==> config.mk <==
export PLATFORM = asap7
export DESIGN_NAME = data_in_64_to_8
export DESIGN_NICKNAME = d
export VERILOG_FILES = /design/src/rtl/data_in_64_to_8.sv
export SDC_FILE = /design/constraint.sdc
export NUM_CORES = 1
export LEC_CHECK = 0
export BUFFER_PORTS_ARGS = -buffer_cell BUFx4_ASAP7_75t_R
export CAP_MARGIN = 5
export CORE_UTILIZATION = 62
export CORNER = TC
export CTS_CLUSTER_SIZE = 28
export DETAILED_ROUTE_END_ITERATION = 6
export PLACE_DENSITY = 0.87
export REMOVE_ABC_BUFFERS = 1
export SLEW_MARGIN = 20
export SYNTH_ARGS = -nofsm -noshare
export SYNTH_HDL_FRONTEND = slang
export SYNTH_SLANG_ARGS = --single-unit
==> constraint.sdc <==
# times in ps, capacitances in fF
create_clock -name clk -period 420 [get_ports clk]
set_input_delay 84 -clock clk [delete_from_list [all_inputs] [get_ports clk]]
set_output_delay 84 -clock clk [all_outputs]
set_load 0.5 [all_outputs]
==> src/rtl/data_in_64_to_8.sv <==
// -----------------------------------------------------------------------------
// data_in_64_to_8
//
// Purpose
//   Parallel 64-bit to byte-stream serializer for the UART transmit path.
//   It accepts one 64-bit word per load handshake. The eight bytes are sent
//   least-significant byte first to the UART transmitter, one byte at a time.
//   The next byte is not started until the transmitter reports completion of
//   the current one. The byte order matches the 8-to-64 collector on the
//   receive path, so a word that is looped back is reassembled unchanged.
//
// Parameters
//   WAIT_CYCLES   idle clk cycles inserted between a byte's tx_done rising
//                 edge and the next tx_start (0..65535).
//
// Build option
//   CHECKSUM_BYTE_EN  when defined, a ninth byte is sent after byte 7. It is
//                     the XOR of the eight data bytes, captured at load
//                     acceptance. When undefined, no checksum logic exists.
//
// Ports
//   clk            in   1   system clock, rising edge
//   rst_n          in   1   asynchronous active-low reset
//   data_64        in  64   word to transmit, sampled only on an accepted load
//   load           in   1   load request
//   tx_done        in   1   per-byte completion from the transmitter (edge used)
//   ready          out  1   idle and able to accept a load
//   data_8         out  8   byte presented to the transmitter
//   tx_start       out  1   one-cycle pulse: transmitter latches data_8
//   transmit_done  out  1   one-cycle pulse after the final byte completes
//   state_dbg      out  3   current FSM state (debug observation only)
//
// Handshakes
//   load/ready : a word is transferred on a rising clk edge where load=1 and
//                ready=1. While ready=0, load is ignored and data_64 is not
//                sampled. ready remains low from the cycle after acceptance
//                until the cycle after transmit_done.
//   tx_start/tx_done : tx_start is a single-cycle pulse with data_8 valid. The
//                byte counts as complete on the first cycle in which tx_done
//                is high after being low (a rising edge). A level held high
//                counts once. Edges are ignored outside the WAIT state.
// -----------------------------------------------------------------------------
module data_in_64_to_8 #(
  parameter int unsigned WAIT_CYCLES = 0
) (
  input  logic        clk,
  input  logic        rst_n,
  input  logic [63:0] data_64,
  input  logic        load,
  input  logic        tx_done,
  output logic        ready,
  output logic [7:0]  data_8,
  output logic        tx_start,
  output logic        transmit_done,
  output logic [2:0]  state_dbg
);

  typedef enum logic [2:0] {
    ST_IDLE = 3'd0,
    ST_SEND = 3'd1,
    ST_WAIT = 3'd2,
    ST_GAP  = 3'd3,
    ST_DONE = 3'd4
  } state_t;

  // Number of bytes sent per word.
`ifdef CHECKSUM_BYTE_EN
  localparam logic [3:0] LAST = 4'd9;
`else
  localparam logic [3:0] LAST = 4'd8;
`endif

  // Some gap is needed only when WAIT_CYCLES is nonzero. The terminal count
  // is guarded so that it does not wrap when WAIT_CYCLES is 0.
  localparam bit          HAS_GAP  = (WAIT_CYCLES != 0);
  localparam logic [15:0] GAP_LAST = HAS_GAP ? 16'(WAIT_CYCLES - 1) : 16'd0;

  state_t      state_q, state_d;
  logic [63:0] shift_q, shift_d;
  logic [3:0]  cnt_q, cnt_d;
  logic [15:0] gap_q, gap_d;
  logic        tx_done_d;
  logic        tx_edge;

  logic        ready_d;
  logic [7:0]  data_8_d;
  logic        tx_start_d;
  logic        transmit_done_d;

  // Byte shifted into the top of the shift register on each completed byte.
  // With the checksum enabled, this is the registered checksum. After eight
  // shifts it therefore arrives at shift_q[7:0] as the ninth byte.
  logic [7:0]  fill_byte;

`ifdef CHECKSUM_BYTE_EN
  logic [7:0]  chk_q, chk_d;
  logic [7:0]  chk_calc;

  assign chk_calc = data_64[7:0]   ^ data_64[15:8]  ^ data_64[23:16] ^
                    data_64[31:24] ^ data_64[39:32] ^ data_64[47:40] ^
                    data_64[55:48] ^ data_64[63:56];
  assign fill_byte = chk_q;
`else
  assign fill_byte = 8'h00;
`endif

  // tx_done_d follows tx_done in every state. An edge is therefore visible
  // only on the first high cycle, even if that cycle falls outside WAIT.
  assign tx_edge   = tx_done & ~tx_done_d;
  assign state_dbg = state_q;

  // ---------------------------------------------------------------------------
  // State and output registers
  // ---------------------------------------------------------------------------
  always_ff @(posedge clk or negedge rst_n) begin
    if (!rst_n) begin
      state_q       <= ST_IDLE;
      shift_q       <= 64'd0;
      cnt_q         <= 4'd0;
      gap_q         <= 16'd0;
      tx_done_d     <= 1'b0;
      ready         <= 1'b1;
      data_8        <= 8'h00;
      tx_start      <= 1'b0;
      transmit_done <= 1'b0;
`ifdef CHECKSUM_BYTE_EN
      chk_q         <= 8'h00;
`endif
    end else begin
      state_q       <= state_d;
      shift_q       <= shift_d;
      cnt_q         <= cnt_d;
      gap_q         <= gap_d;
      tx_done_d     <= tx_done;
      ready         <= ready_d;
      data_8        <= data_8_d;
      tx_start      <= tx_start_d;
      transmit_done <= transmit_done_d;
`ifdef CHECKSUM_BYTE_EN
      chk_q         <= chk_d;
`endif
    end
  end

  // ---------------------------------------------------------------------------
  // Next-state and next-output logic.
  // Outputs are computed for the state being entered. For example, tx_start
  // rises in the first cycle of SEND, and transmit_done in the only cycle of
  // DONE.
  // ---------------------------------------------------------------------------
  always_comb begin
    state_d         = state_q;
    shift_d         = shift_q;
    cnt_d           = cnt_q;
    gap_d           = gap_q;
    ready_d         = ready;
    data_8_d        = data_8;
    tx_start_d      = 1'b0;
    transmit_done_d = 1'b0;
`ifdef CHECKSUM_BYTE_EN
    chk_d           = chk_q;
`endif

    unique case (state_q)
      ST_IDLE: begin
        // A load takes precedence. Any tx_done edge in this cycle is ignored.
        if (load) begin
          shift_d    = data_64;
          cnt_d      = 4'd0;
          ready_d    = 1'b0;
          tx_start_d = 1'b1;
          data_8_d   = data_64[7:0];
          state_d    = ST_SEND;
`ifdef CHECKSUM_BYTE_EN
          chk_d      = chk_calc;
`endif
        end
      end

      ST_SEND: begin
        state_d = ST_WAIT;
      end

      ST_WAIT: begin
        if (tx_edge) begin
          shift_d = {fill_byte, shift_q[63:8]};
          cnt_d   = 4'(cnt_q + 4'd1);
          if (cnt_d == LAST) begin
            transmit_done_d = 1'b1;
            state_d         = ST_DONE;
          end else if (!HAS_GAP) begin
            tx_start_d = 1'b1;
            data_8_d   = shift_d[7:0];
            state_d    = ST_SEND;
          end else begin
            gap_d   = 16'd0;
            state_d = ST_GAP;
          end
        end
      end

      ST_GAP: begin
        // GAP lasts exactly WAIT_CYCLES cycles. The next byte is already at
        // shift_q[7:0], because the shift happened when GAP was entered.
        if (gap_q == GAP_LAST) begin
          tx_start_d = 1'b1;
          data_8_d   = shift_q[7:0];
          state_d    = ST_SEND;
        end else begin
          gap_d = 16'(gap_q + 16'd1);
        end
      end

      ST_DONE: begin
        ready_d = 1'b1;
        state_d = ST_IDLE;
      end

      default: begin
        ready_d = 1'b1;
        state_d = ST_IDLE;
      end
    endcase
  end

endmodule
==> metrics.md, run 1 <==
| Metric | Value |
|---|---|
| Outcome | `finished, final reports clean` |
| Ranking of synthesized cells by area | `DFFASRHQNx1, NAND2x1, OA211x2` |
| Final wirelength | `1320 um` |
| Pleak | `approximately 61 nW` |
| Clock Pin Slew Worst Setup and Hold Paths | `between 20 and 30 ps` |
| Avg WL per Cell | `between 1.5 and 2 um` |
| Worst Hold Depth | `1` |
| R2R cell count | `6` |
| Critical Path, Cell by Cell | `INVx1, BUFx4` |
| IO Pins | `about 80` |
| Flops & latches, synth | `between 90 and 100` |
| Mapped Area | `between 70 and 80 um^2` |
| Final setup margin | `~52 ps` |
| FILL cells | `576` |
| Relative slew slack | `a little under two fifths` |
| RR Endpoint | `shift_q[23]` |
| Final hold vios | `0` |
| Worst Setup SP | `state_dbg[0]` |
| Starting density of the core | `between 60% and 70%` |
| Port Buffer Count | `slightly above 80` |
| Std-Cell Rows | `40` |
| Worst Skew | `approximately 5.4 ps` |
| Largest net degree at the start of global routing | `between 70 and 80` |
| TritonCTS Buffers | `9` |
| Yosys top cell area share | `around half` |
| Die Wd | `12.9 um` |
| RSZ-0062 raised after global routing | `no` |
| Area occupied by multi-input gates | `around 32 um^2` |
| Setup Viol. Count Final | `0` |
| Tcrit/Tclk final | `87.5%` |
| Worst Tran Pin Value | `roughly 200 ps` |
| Pre-antenna DRT Iters | `3` |
| Crit path kind | `reg2out` |
| CTS Hold Bufs | `0` |
| Via count | `~5100` |
| Post-synth ARST share | `100%` |
| Setup crit end kind | `primary output` |
| Post-synth cell types | `31` |
| H-Tree Level Count | `3` |
| Sequential cell area fraction in the yosys report | `between 50 and 60%` |
| Final GP Congestion | `approximately 0.51` |
| Post-layout util | `between 70% and 80%` |
| Core box area | `around 120 um^2` |
| Worst Hold Class | `in2reg` |
| CP peak stage delay | `roughly 80 ps` |
| Pre-CTS WS | `between 60 and 70 ps` |
| Largest area contributor in the netlist | `DFFASRHQNx1` |
| Post-CTS setup buffers | `0` |
| Vias in the first global route | `between 4000 and 5000` |
| DRT iter0 DRCs | `110` |
| Via density | `6.86` |
| GRT Resource Usage Total | `10.3%` |
| Worst path slowest cell | `DFFASRHQNx1` |
| Peak VDD IR | `7.87 mV` |
| CTS tree | `done` |
| Top cells by count, synth | `DFFASRHQNx1, NAND2x1, OA211x2` |
| Drt drc | `0` |
| Final HPWL DP | `a little over 900 um` |
| Latest clock arrival within the worst-skew pair | `approximately 67 ps` |
| Max-slew violations | `0` |
| Setup crit end | `state_dbg[0]` |
| Die H | `around 13 um` |
| Die footprint | `167 um^2` |
| Syn Area/Cell | `roughly 0.15 um^2` |
| Sink Count | `around 100` |
| Crit path launch type | `flip-flop` |
| Layout cell share with drive strength beyond 1 | `between 30% and 40%` |
| Cells after Synth | `487` |
| Worst EP arrival | `284 ps` |
| Most numerous cell in the Yosys netlist | `DFFASRHQNx1` |
| PD cells | `around 15000 nW/um^2` |
| Max-Cap Viols | `0` |
| R2r setup slk | `around 58 ps` |
| Routed Antenna Nets | `0` |
| Fmax | `around 2700 MHz` |
| Reg area | `37.5 um^2` |
| Post-CTS Resized | `0` |
| Grt ovf | `0` |
| Crit Path Max Fanout | `18` |
| Clock buffer depth | `2` |
| Area Overhead vs Synth | `20.3%` |
| # diodes | `0` |
| YS warnings | `1` |
| First-pass GRT wire length | `2240 um` |
| Critical R2R Launch | `state_dbg[0]` |
| Setup_tns | `0 ps` |
| Clock tree root driver cell | `BUFx4` |
| Layout Nets | `721` |
| Ys flop type | `DFFASRHQNx1` |
| Worst EP required | `~340 ps` |
| Min Tclk post-route | `approximately 370 ps` |
logic make-up (layout without fill, tap and decap cells):
family / count (synthesis) / in the layout / share of synthesized area [%]
AOI/OAI and AO/OA: 168 / 168 / 24.4
buffers and inverters: 69 / 141 / 5.60
DFF: 99 / 99 / 50.6
other: 1 / 99 / 0.0589
and+or+nand+nor: 137 / 137 / 16.6
xor gates and xnor gates: 13 / 13 / 2.81
per-stage QoR:
stage / cells / cell area, um^2 / power [mW] / hold WS (ps)
after global placement: 722 / 87.7 / 1.17 / 56.6
after CTS: 737 / 89.3 / 1.33 / 20.3
after floorplan: 551 / 75.9 / 1.06 / 55.1
after detailed placement: 722 / 87.7 / 1.18 / 57.3
final: 737 / 89.3 / 1.33 / 21.2
after global routing: 737 / 89.3 / 1.38 / 16.5
metal layers:
metal  part of all wire (%)  routed length (um)  global-route usage [%]  vias up
M1                        -                   -                       -     1916
M2                       35                 457                    23.2     2773
M3                       51                 669                    20.5      316
M4                       12                 156                    4.36       52
M5                      3.0                  40                    2.72        0
M6                        0                   0                       0        0
M7                        0                   0                       0        -
power breakdown:
group          internal [mW]  switching [mW]  leakage, nW
Sequential             0.425          0.0770         17.3
Clock                 0.0626          0.0909         2.00
Combinational          0.325           0.347         41.3
Total                  0.813           0.514         60.5
worst min-delay path by stage:
stage / start / endpoint / slack, ps
4_1_cts: tx_done / tx_done_d / 20
2_1_floorplan: shift_q[16] / shift_q[16] / 55
5_1_grt: tx_done / tx_done_d / 17
6_report: tx_done / tx_done_d / 21
3_5_place_dp: shift_q[20] / shift_q[20] / 57
3_3_place_gp: shift_q[47] / shift_q[47] / 57
state kept, by name, indices dropped and copies added (netlist names):
| register | count |
|---|---|
| tx_done_d | 1 |
| transmit_done | 1 |
| gap_q | 16 |
| ready | 1 |
| tx_start | 1 |
| state_dbg | 3 |
| cnt_q | 4 |
| shift_q | 64 |
| data_8 | 8 |
layout by cell type (no fill, tap or decap), types with 2 or more instances in the layout:
cell	count
AOI21x1	40
AND4x1	2
OA211x2	49
AND3x1	27
NAND2x1	70
BUFx6f	5
XOR2x2	10
BUFx3	5
INVx3	2
OAI21x1	2
OR5x1	4
INVx1	34
OA21x2	27
DFFASRHQNx1	99
AND2x2	10
XNOR2x2	3
BUFx4	90
TIEHIx1	99
AND5x1	2
OR3x1	8
OR2x2	3
AO21x1	44
NOR2x1	5
OR4x1	5
critical path: cells and delay by family, from the launching register on:
family,cells,cell delay (ps)
buffers and inverters,2,132
flip-flops,1,80
cell type report:
| type | instances | share of cell area (%) |
|---|---|---|
| Inverter | 35 | 1.75 |
| Timing Repair Buffer | 91 | 10.6 |
| Clock buffer | 12 | 1.53 |
| Tie cell | 99 | 4.85 |
| Sequential cell | 99 | 42.0 |
| Tap cell | 80 | 2.61 |
| Multi-Input combinational cell | 318 | 36.4 |
| Clock inverter | 3 | 0.294 |
No activity file was read; power rests on OpenSTA's default activity.
==> inputs of run 2 (changes only) <==
--- a/config.mk
+++ b/config.mk
@@ -5,9 +5,10 @@
 export SDC_FILE = /design/constraint.sdc
 export NUM_CORES = 1
 export LEC_CHECK = 0
+export ABC_AREA = 1
 export BUFFER_PORTS_ARGS = -buffer_cell BUFx4_ASAP7_75t_R
 export CAP_MARGIN = 5
-export CORE_UTILIZATION = 62
+export CORE_UTILIZATION = 63
 export CORNER = TC
 export CTS_CLUSTER_SIZE = 28
 export DETAILED_ROUTE_END_ITERATION = 6
==> metrics.md, run 2 <==
| Metric | Value |
|---|---|
| Outcome | `finished, final reports clean (unchanged)` |
| Std-Cell Rows | `41 (was 40)` |
| Min Tclk post-route | `349 ps (was 368 ps)` |
| Layout cell share with drive strength beyond 1 | `20.1% (was 32.3%)` |
| Syn Area/Cell | `0.142 um^2 (was 0.152 um^2)` |
| Reg area | `37.5 um^2 (unchanged)` |
| Sw frac | `41.0% (was 38.8%)` |
| Yosys top cell area share | `47.2% (was 50.6%)` |
| DRT iter0 DRCs | `216 (was 110)` |
| Port Buffer Count | `81 (unchanged)` |
| Final hold slack | `27.4 ps (was 21.2 ps)` |
| Final HPWL DP | `987 um (was 936 um)` |
| Max-slew violations | `0 (unchanged)` |
| Area occupied by multi-input gates | `37.4 um^2 (was 32.5 um^2)` |
| Area Overhead vs Synth | `19.2% (was 20.3%)` |
| H-Tree Level Count | `3 (unchanged)` |
| Setup_tns | `0 ps (unchanged)` |
| Worst EP arrival | `409 ps (was 284 ps)` |
| Leading cell type in the layout, fill and taps excluded | `NOR2x1` |
| Crit path kind | `reg2reg (was reg2out)` |
| Most frequent cells in the layout | `NOR2x1, AO21x1, DFFASRHQNx1, TIEHIx1, BUFx4 (was DFFASRHQNx1, TIEHIx1, BUFx4)` |
| Tcrit/Tclk final | `83.0% (was 87.5%)` |
| Mapped Area | `79.5 um^2 (was 74.2 um^2)` |
| Largest net degree at the start of global routing | `52 (was 78)` |
| Internal power | `0.763 mW (was 0.813 mW)` |
| Clock tree root driver cell | `BUFx4 (unchanged)` |
| Final wirelength | `1340 um (was 1320 um)` |
| Worst Hold Class | `in2reg (unchanged)` |
| Max-Cap Viols | `0 (unchanged)` |
| GRT Resource Usage Total | `9.76% (was 10.3%)` |
| Latest clock arrival within the worst-skew pair | `66 ps (was 67 ps)` |
| Top flop regs | `shift_q: 64 flops, gap_q: 16 flops, data_8: 8 flops (unchanged)` |
| Clock Pin Slew Worst Setup and Hold Paths | `26 ps (was 29 ps)` |
| Ranking of synthesized cells by area | `DFFASRHQNx1, NOR2x1, AO21x1 (was DFFASRHQNx1, NAND2x1, OA211x2)` |
| Avg WL per Cell | `1.64 um (was 1.80 um)` |
| Setup Viol. Count Final | `0 (unchanged)` |
| Cells after Synth | `559 (was 487)` |
| Post-CTS setup buffers | `0 (unchanged)` |
| Placed insts | `800 (was 722)` |
| Ys flop type | `DFFASRHQNx1 (unchanged)` |
| Pleak | `61.8 nW (was 60.5 nW)` |
| Routed Antenna Nets | `0 (unchanged)` |
| Final non-filler cell total | `815 (was 737)` |
| Core box area | `124 um^2 (was 118 um^2)` |
| Via density | `6.54 (was 6.86)` |
| Via count | `5327 (was 5057)` |
| Worst Tran Pin Value | `121 ps (was 200 ps)` |
| Peak VDD IR | `9.19 mV (was 7.87 mV)` |
| TritonCTS Buffers | `9 (unchanged)` |
| Pre-antenna DRT Iters | `3 (unchanged)` |
| Sequential cell area fraction in the yosys report | `47.2% (was 50.6%)` |
| Crit Path Max Fanout | `36 (was 18)` |
| M3 WL | `643 um (was 669 um)` |
| Setup crit end kind | `flip-flop (was primary output)` |
| Fmax | `2870 MHz (was 2720 MHz)` |
| Layout Nets | `797 (was 721)` |
| Die H | `13.2 um (was 12.9 um)` |
| Flops & latches, synth | `99 (unchanged)` |
| CTS tree | `done (unchanged)` |
| Post-CTS Resized | `0 (unchanged)` |
| CTS Hold Bufs | `0 (unchanged)` |
| # diodes | `0 (unchanged)` |
| Clk network pwr share | `12.2% (was 11.6%)` |
| Grt ovf | `0 (unchanged)` |
| Largest Register | `shift_q (unchanged)` |
| DR WL M4 | `150 um (was 156 um)` |
| Largest area contributor in the netlist | `DFFASRHQNx1 (unchanged)` |
| P_sw | `0.530 mW (was 0.514 mW)` |
| Clock buffer depth | `2 (unchanged)` |
| IO Pins | `82 (unchanged)` |
| PD cells | `13600 nW/um^2 (was 14900 nW/um^2)` |
| Comb power frac | `49.7% (was 50.6%)` |
| Final hold vios | `0 (unchanged)` |
| Max reg flops | `64 (unchanged)` |
| Most numerous cell in the Yosys netlist | `NOR2x1 (was DFFASRHQNx1)` |
| FILL cells | `605 (was 576)` |
| Top cells by count, synth | `NOR2x1, AO21x1, DFFASRHQNx1 (was DFFASRHQNx1, NAND2x1, OA211x2)` |
| Vias in the first global route | `5001 (was 4824)` |
| Worst Skew | `4.46 ps (was 5.36 ps)` |
| Die footprint | `175 um^2 (was 167 um^2)` |
| Starting density of the core | `64.2% (was 63.0%)` |
| First-pass GRT wire length | `2270 um (was 2240 um)` |
| Post-synth cell types | `32 (was 31)` |
| Drt drc | `0 (unchanged)` |
| Power, Total | `1.29 mW (was 1.33 mW)` |
| M2 wire length | `492 um (was 457 um)` |
| YS warnings | `1 (unchanged)` |
| RSZ-0062 raised after global routing | `no (unchanged)` |
| Crit path launch type | `flip-flop (unchanged)` |
| Post-synth ARST share | `100% (unchanged)` |
| Die Wd | `13.2 um (was 12.9 um)` |
| Final GP Congestion | `0.534 (was 0.510)` |
| Sequential power share | `38.1% (was 37.8%)` |
| Relative slew slack | `62.2% (was 37.6%)` |
| Sink Count | `99 (unchanged)` |
| Worst EP required | `480 ps (was 336 ps)` |
run 2: cell count changes in the layout (fill, tap and decap cells not counted), sizes merged, moves of 5 or more:
| cell | delta |
|---|---|
| OAI22 | +7 |
| OAI21 | +6 |
| OA211 | -49 |
| AND3 | -23 |
| AO21 | +72 |
| OA21 | -15 |
| NAND2 | -47 |
| AOI21 | -27 |
| NOR2 | +157 |
| NAND3 | +5 |
run 2: power groups by stage:
stage	sequential, mW	clock, mW	combinational, mW
after detailed placement	0.500	0	0.640
after CTS	0.493	0.158	0.642
after floorplan	0.494	0	0.547
after global routing	0.499	0.168	0.677
final	0.493	0.158	0.643
after global placement	0.498	0	0.632
run 2: critical path, stage by stage (launching register included):
cell,delay (ps)
DFFASRHQNx1,100
NOR2x1,51
INVx3,51
BUFx10,48
NOR2x1,21
OR3x1,33
NOR2x1,14
NOR2x1,13
run 2: stage by stage:
stage          worst slack, ps  instance area (um^2)  util, %
2_1_floorplan             -101                  81.1        -
3_3_place_gp              89.3                  93.0     75.2
3_5_place_dp              84.2                  93.0     75.2
4_1_cts                   79.3                  94.7     76.6
5_1_grt                   60.2                  94.7     76.6
6_report                  71.4                  94.7     76.6
run 2: cells by family (layout without fill, tap and decap cells):
kind of cell | Yosys count | count (layout) | synth area share [%]
DFF | 99 | 99 | 47.2
buffers and inverters | 70 | 146 | 5.72
AOI/OAI and AO/OA | 160 | 160 | 19.3
and+or+nand+nor | 220 | 220 | 25.9
other | 1 | 99 | 0.0550
xor gates and xnor gates | 9 | 9 | 1.82
run 2: worst paths after layout:
kind / start / to / slack, ps / cells past startpoint
max: state_dbg[1] / data_8[6] / 71 / 7
min: tx_done / tx_done_d / 27 / 1
max reg2reg: state_dbg[1] / data_8[6] / 71 / 7
min reg2reg: cnt_q[1] / cnt_q[1] / 58 / 1
max in group asynchronous: rst_n / shift_q[53] / 280 / 2
min in group asynchronous: rst_n / shift_q[20] / 35 / 1
run 2: layer usage:
layer | global-route usage, % | share of wire [%] | vias up
M6 | 0 | 0 | 0
M7 | 0 | 0 | -
M5 | 3.87 | 4.0 | 0
M3 | 18.4 | 48 | 344
M2 | 23.0 | 37 | 2888
M4 | 3.35 | 11 | 46
M1 | - | - | 2049
run 2: final cells by class:
class,instances,share of cell area (%)
Tap cell,82,2.52
Sequential cell,99,39.6
Clock buffer,14,1.71
Tie cell,99,4.57
Timing Repair Buffer,91,10.1
Multi-Input combinational cell,389,39.4
Clock inverter,1,0.0769
Inverter,40,1.99
==> inputs of run 3 (changes only) <==
--- a/config.mk
+++ b/config.mk
@@ -8,11 +8,11 @@
 export ABC_AREA = 1
 export BUFFER_PORTS_ARGS = -buffer_cell BUFx4_ASAP7_75t_R
 export CAP_MARGIN = 5
-export CORE_UTILIZATION = 63
+export CORE_UTILIZATION = 59
 export CORNER = TC
 export CTS_CLUSTER_SIZE = 28
 export DETAILED_ROUTE_END_ITERATION = 6
-export PLACE_DENSITY = 0.87
+export PLACE_DENSITY = 0.83
 export REMOVE_ABC_BUFFERS = 1
 export SLEW_MARGIN = 20
 export SYNTH_ARGS = -nofsm -noshare
==> constraint.sdc (replaced) <==
# times in ps, capacitances in fF
create_clock -name clk -period 350 [get_ports clk]
set_input_delay 70 -clock clk [delete_from_list [all_inputs] [get_ports clk]]
set_output_delay 70 -clock clk [all_outputs]
set_load 0.5 [all_outputs]
==> metrics.md, run 3 (synthesis results as in run 2) <==
| Metric | Value |
|---|---|
| Final hold vios | `0 (unchanged)` |
| Pre-antenna DRT Iters | `3 (unchanged)` |
| Via count | `5321 (was 5327)` |
| Post-CTS setup buffers | `0 (unchanged)` |
| Pleak | `62.6 nW (was 61.8 nW)` |
| Die H | `13.6 um (was 13.2 um)` |
| M2 wire length | `488 um (was 492 um)` |
| Clock Pin Slew Worst Setup and Hold Paths | `28 ps (was 26 ps)` |
| CTS tree | `done (unchanged)` |
| Drt drc | `0 (unchanged)` |
| Setup crit end kind | `flip-flop (unchanged)` |
| Die footprint | `185 um^2 (was 175 um^2)` |
| Std-Cell Rows | `42 (was 41)` |
| Layout Nets | `800 (was 797)` |
| Area Overhead vs Synth | `19.9% (was 19.2%)` |
| Port Buffer Count | `81 (unchanged)` |
| Worst Skew | `4.20 ps (was 4.46 ps)` |
| Tcrit/Tclk final | `94.7% (was 83.0%)` |
| Top flop regs | `shift_q: 64 flops, gap_q: 16 flops, data_8: 8 flops (unchanged)` |
| GRT Resource Usage Total | `9.71% (was 9.76%)` |
| Max-Cap Viols | `0 (unchanged)` |
| DRT iter0 DRCs | `122 (was 216)` |
| # diodes | `0 (unchanged)` |
| Largest Register | `shift_q (unchanged)` |
| Setup Viol. Count Final | `0 (unchanged)` |
| Outcome | `finished, final reports clean (unchanged)` |
| IO Pins | `82 (unchanged)` |
| Worst Hold Class | `in2reg (unchanged)` |
| Routed Antenna Nets | `0 (unchanged)` |
| Crit path launch type | `flip-flop (unchanged)` |
| Final hold slack | `12.5 ps (was 27.4 ps)` |
| First-pass GRT wire length | `2340 um (was 2270 um)` |
| Critical Path, Cell by Cell | `NAND2x2, NOR2x1, INVx3, BUFx10, NOR2x1, AO21x1, AO21x1 (was NOR2x1, INVx3, BUFx10, NOR2x1, OR3x1, NOR2x1, NOR2x1)` |
| Worst Tran Pin Value | `173 ps (was 121 ps)` |
| FILL cells | `671 (was 605)` |
| R2r setup slk | `19 ps (was 71 ps)` |
| CTS Hold Bufs | `0 (unchanged)` |
| RSZ-0062 raised after global routing | `no (unchanged)` |
| H-Tree Level Count | `3 (unchanged)` |
| Peak VDD IR | `4.45 mV (was 9.19 mV)` |
| Max-slew violations | `0 (unchanged)` |
| Critical R2R Launch | `state_dbg[2] (was state_dbg[1])` |
| Setup_tns | `0 ps (unchanged)` |
| TritonCTS Buffers | `9 (unchanged)` |
| Via density | `6.48 (was 6.54)` |
| Grt ovf | `0 (unchanged)` |
| R2R cell count | `7 (unchanged)` |
| Core box area | `131 um^2 (was 124 um^2)` |
| Largest net degree at the start of global routing | `57 (was 52)` |
| Avg WL per Cell | `1.67 um (was 1.64 um)` |
| Leading cell type in the layout, fill and taps excluded | `NOR2x1 (unchanged)` |
| Post-CTS Resized | `0 (unchanged)` |
| Vias in the first global route | `5132 (was 5001)` |
| Worst EP arrival | `392 ps (was 409 ps)` |
| Clock buffer depth | `2 (unchanged)` |
| Sink Count | `99 (unchanged)` |
| Relative slew slack | `46.0% (was 62.2%)` |
| M3 WL | `673 um (was 643 um)` |
| Die Wd | `13.6 um (was 13.2 um)` |
| Max reg flops | `64 (unchanged)` |
| RR Endpoint | `shift_q[47] (was data_8[6])` |
| HP Start | `tx_done (unchanged)` |
| Layout cell share with drive strength beyond 1 | `20.5% (was 20.1%)` |
| Worst Hold Depth | `1 (unchanged)` |
| PD cells | `16600 nW/um^2 (was 13600 nW/um^2)` |
| Latest clock arrival within the worst-skew pair | `66 ps (about the same)` |
| Worst EP required | `411 ps (was 480 ps)` |
| Final wirelength | `1370 um (was 1340 um)` |
| DR WL M4 | `150 um (unchanged)` |
| Hold path endpoint | `tx_done_d (unchanged)` |
| Most frequent cells in the layout | `NOR2x1, AO21x1, DFFASRHQNx1, TIEHIx1, BUFx4 (unchanged)` |
| Final GP Congestion | `0.523 (was 0.534)` |
| Clock tree root driver cell | `BUFx4 (unchanged)` |
| Fmax | `3020 MHz (was 2870 MHz)` |
| Worst path slowest cell | `DFFASRHQNx1 (unchanged)` |
| Final HPWL DP | `994 um (was 987 um)` |
| Crit Path Max Fanout | `54 (was 36)` |
| Starting density of the core | `60.7% (was 64.2%)` |
| Crit path kind | `reg2reg (unchanged)` |
| Min Tclk post-route | `331 ps (was 349 ps)` |
| CP peak stage delay | `78 ps (was 100 ps)` |
==> run 3: changes by cell type in the layout (fill, tap and decap cells not counted) <==
| cell | previous run | this run |
|---|---|---|
| INVx3 | 2 | 3 |
| BUFx3 | 4 | 8 |
| BUFx10 | 2 | 4 |
| BUFx2 | 2 | 0 |
| BUFx6f | 5 | 4 |
==> run 3: where the power goes <==
part / leakage (nW) / total [mW] / internal (mW) / switching, mW
sequential: 16.2 / 0.590 / 0.484 / 0.107
combinational: 43.7 / 0.775 / 0.349 / 0.426
clock: 2.63 / 0.214 / 0.104 / 0.111
==> run 3: final cells by class <==
class                      instances  area [um^2]  share of cell area, %
clock buffer                      14         1.88                   1.97
clock inverter                     2        0.146                  0.153
inverter                          40         1.88                   1.97
multi-input combinational        389         37.4                   39.2
sequential                        99         37.5                   39.4
tap                               84         2.45                   2.57
tie                               99         4.33                   4.54
timing repair buffer              94         9.75                   10.2
==> run 3: per-layer routing <==
layer	GRT usage, %	up-vias	part of all wire, %
M1	-	2056	-
M2	21.7	2903	36
M3	19.2	313	49
M4	3.41	49	11
M5	3.63	0	4.0
M6	0	0	0
M7	0	-	0
==> run 3: worst max-delay path, delay by kind of cell, from the launching register on <==
family                 cells  cell delay [ps]
AOI/OAI and AO/OA          2               46
and+or+nand+nor            3               82
DFF                        1               78
buffers and inverters      2               89
==> run 3: per-stage QoR <==
stage | setup slack [ps] | util, % | power (mW) | cells | cell area, um^2
after CTS | 37.1 | 72.8 | 1.58 | 821 | 95.3
after floorplan | -171 | - | 1.25 | 627 | 81.1
after detailed placement | 44.1 | 71.2 | 1.37 | 805 | 93.3
final | 18.7 | 72.8 | 1.58 | 821 | 95.3
after global placement | 50.5 | 71.2 | 1.36 | 805 | 93.3
after global routing | 20.7 | 72.8 | 1.64 | 821 | 95.3
==> run 3: worst max path at each step <==
| stage | start | end | slack [ps] | cells past startpoint |
|---|---|---|---|---|
| floorplan | state_dbg[1] | shift_q[56] | -171 | 6 |
| global placement | state_dbg[1] | shift_q[45] | 51 | 7 |
| detailed placement | state_dbg[2] | shift_q[45] | 44 | 7 |
| CTS | state_dbg[2] | shift_q[45] | 37 | 7 |
| global route | state_dbg[2] | shift_q[31] | 21 | 7 |
| finish | state_dbg[2] | shift_q[47] | 19 | 7 |
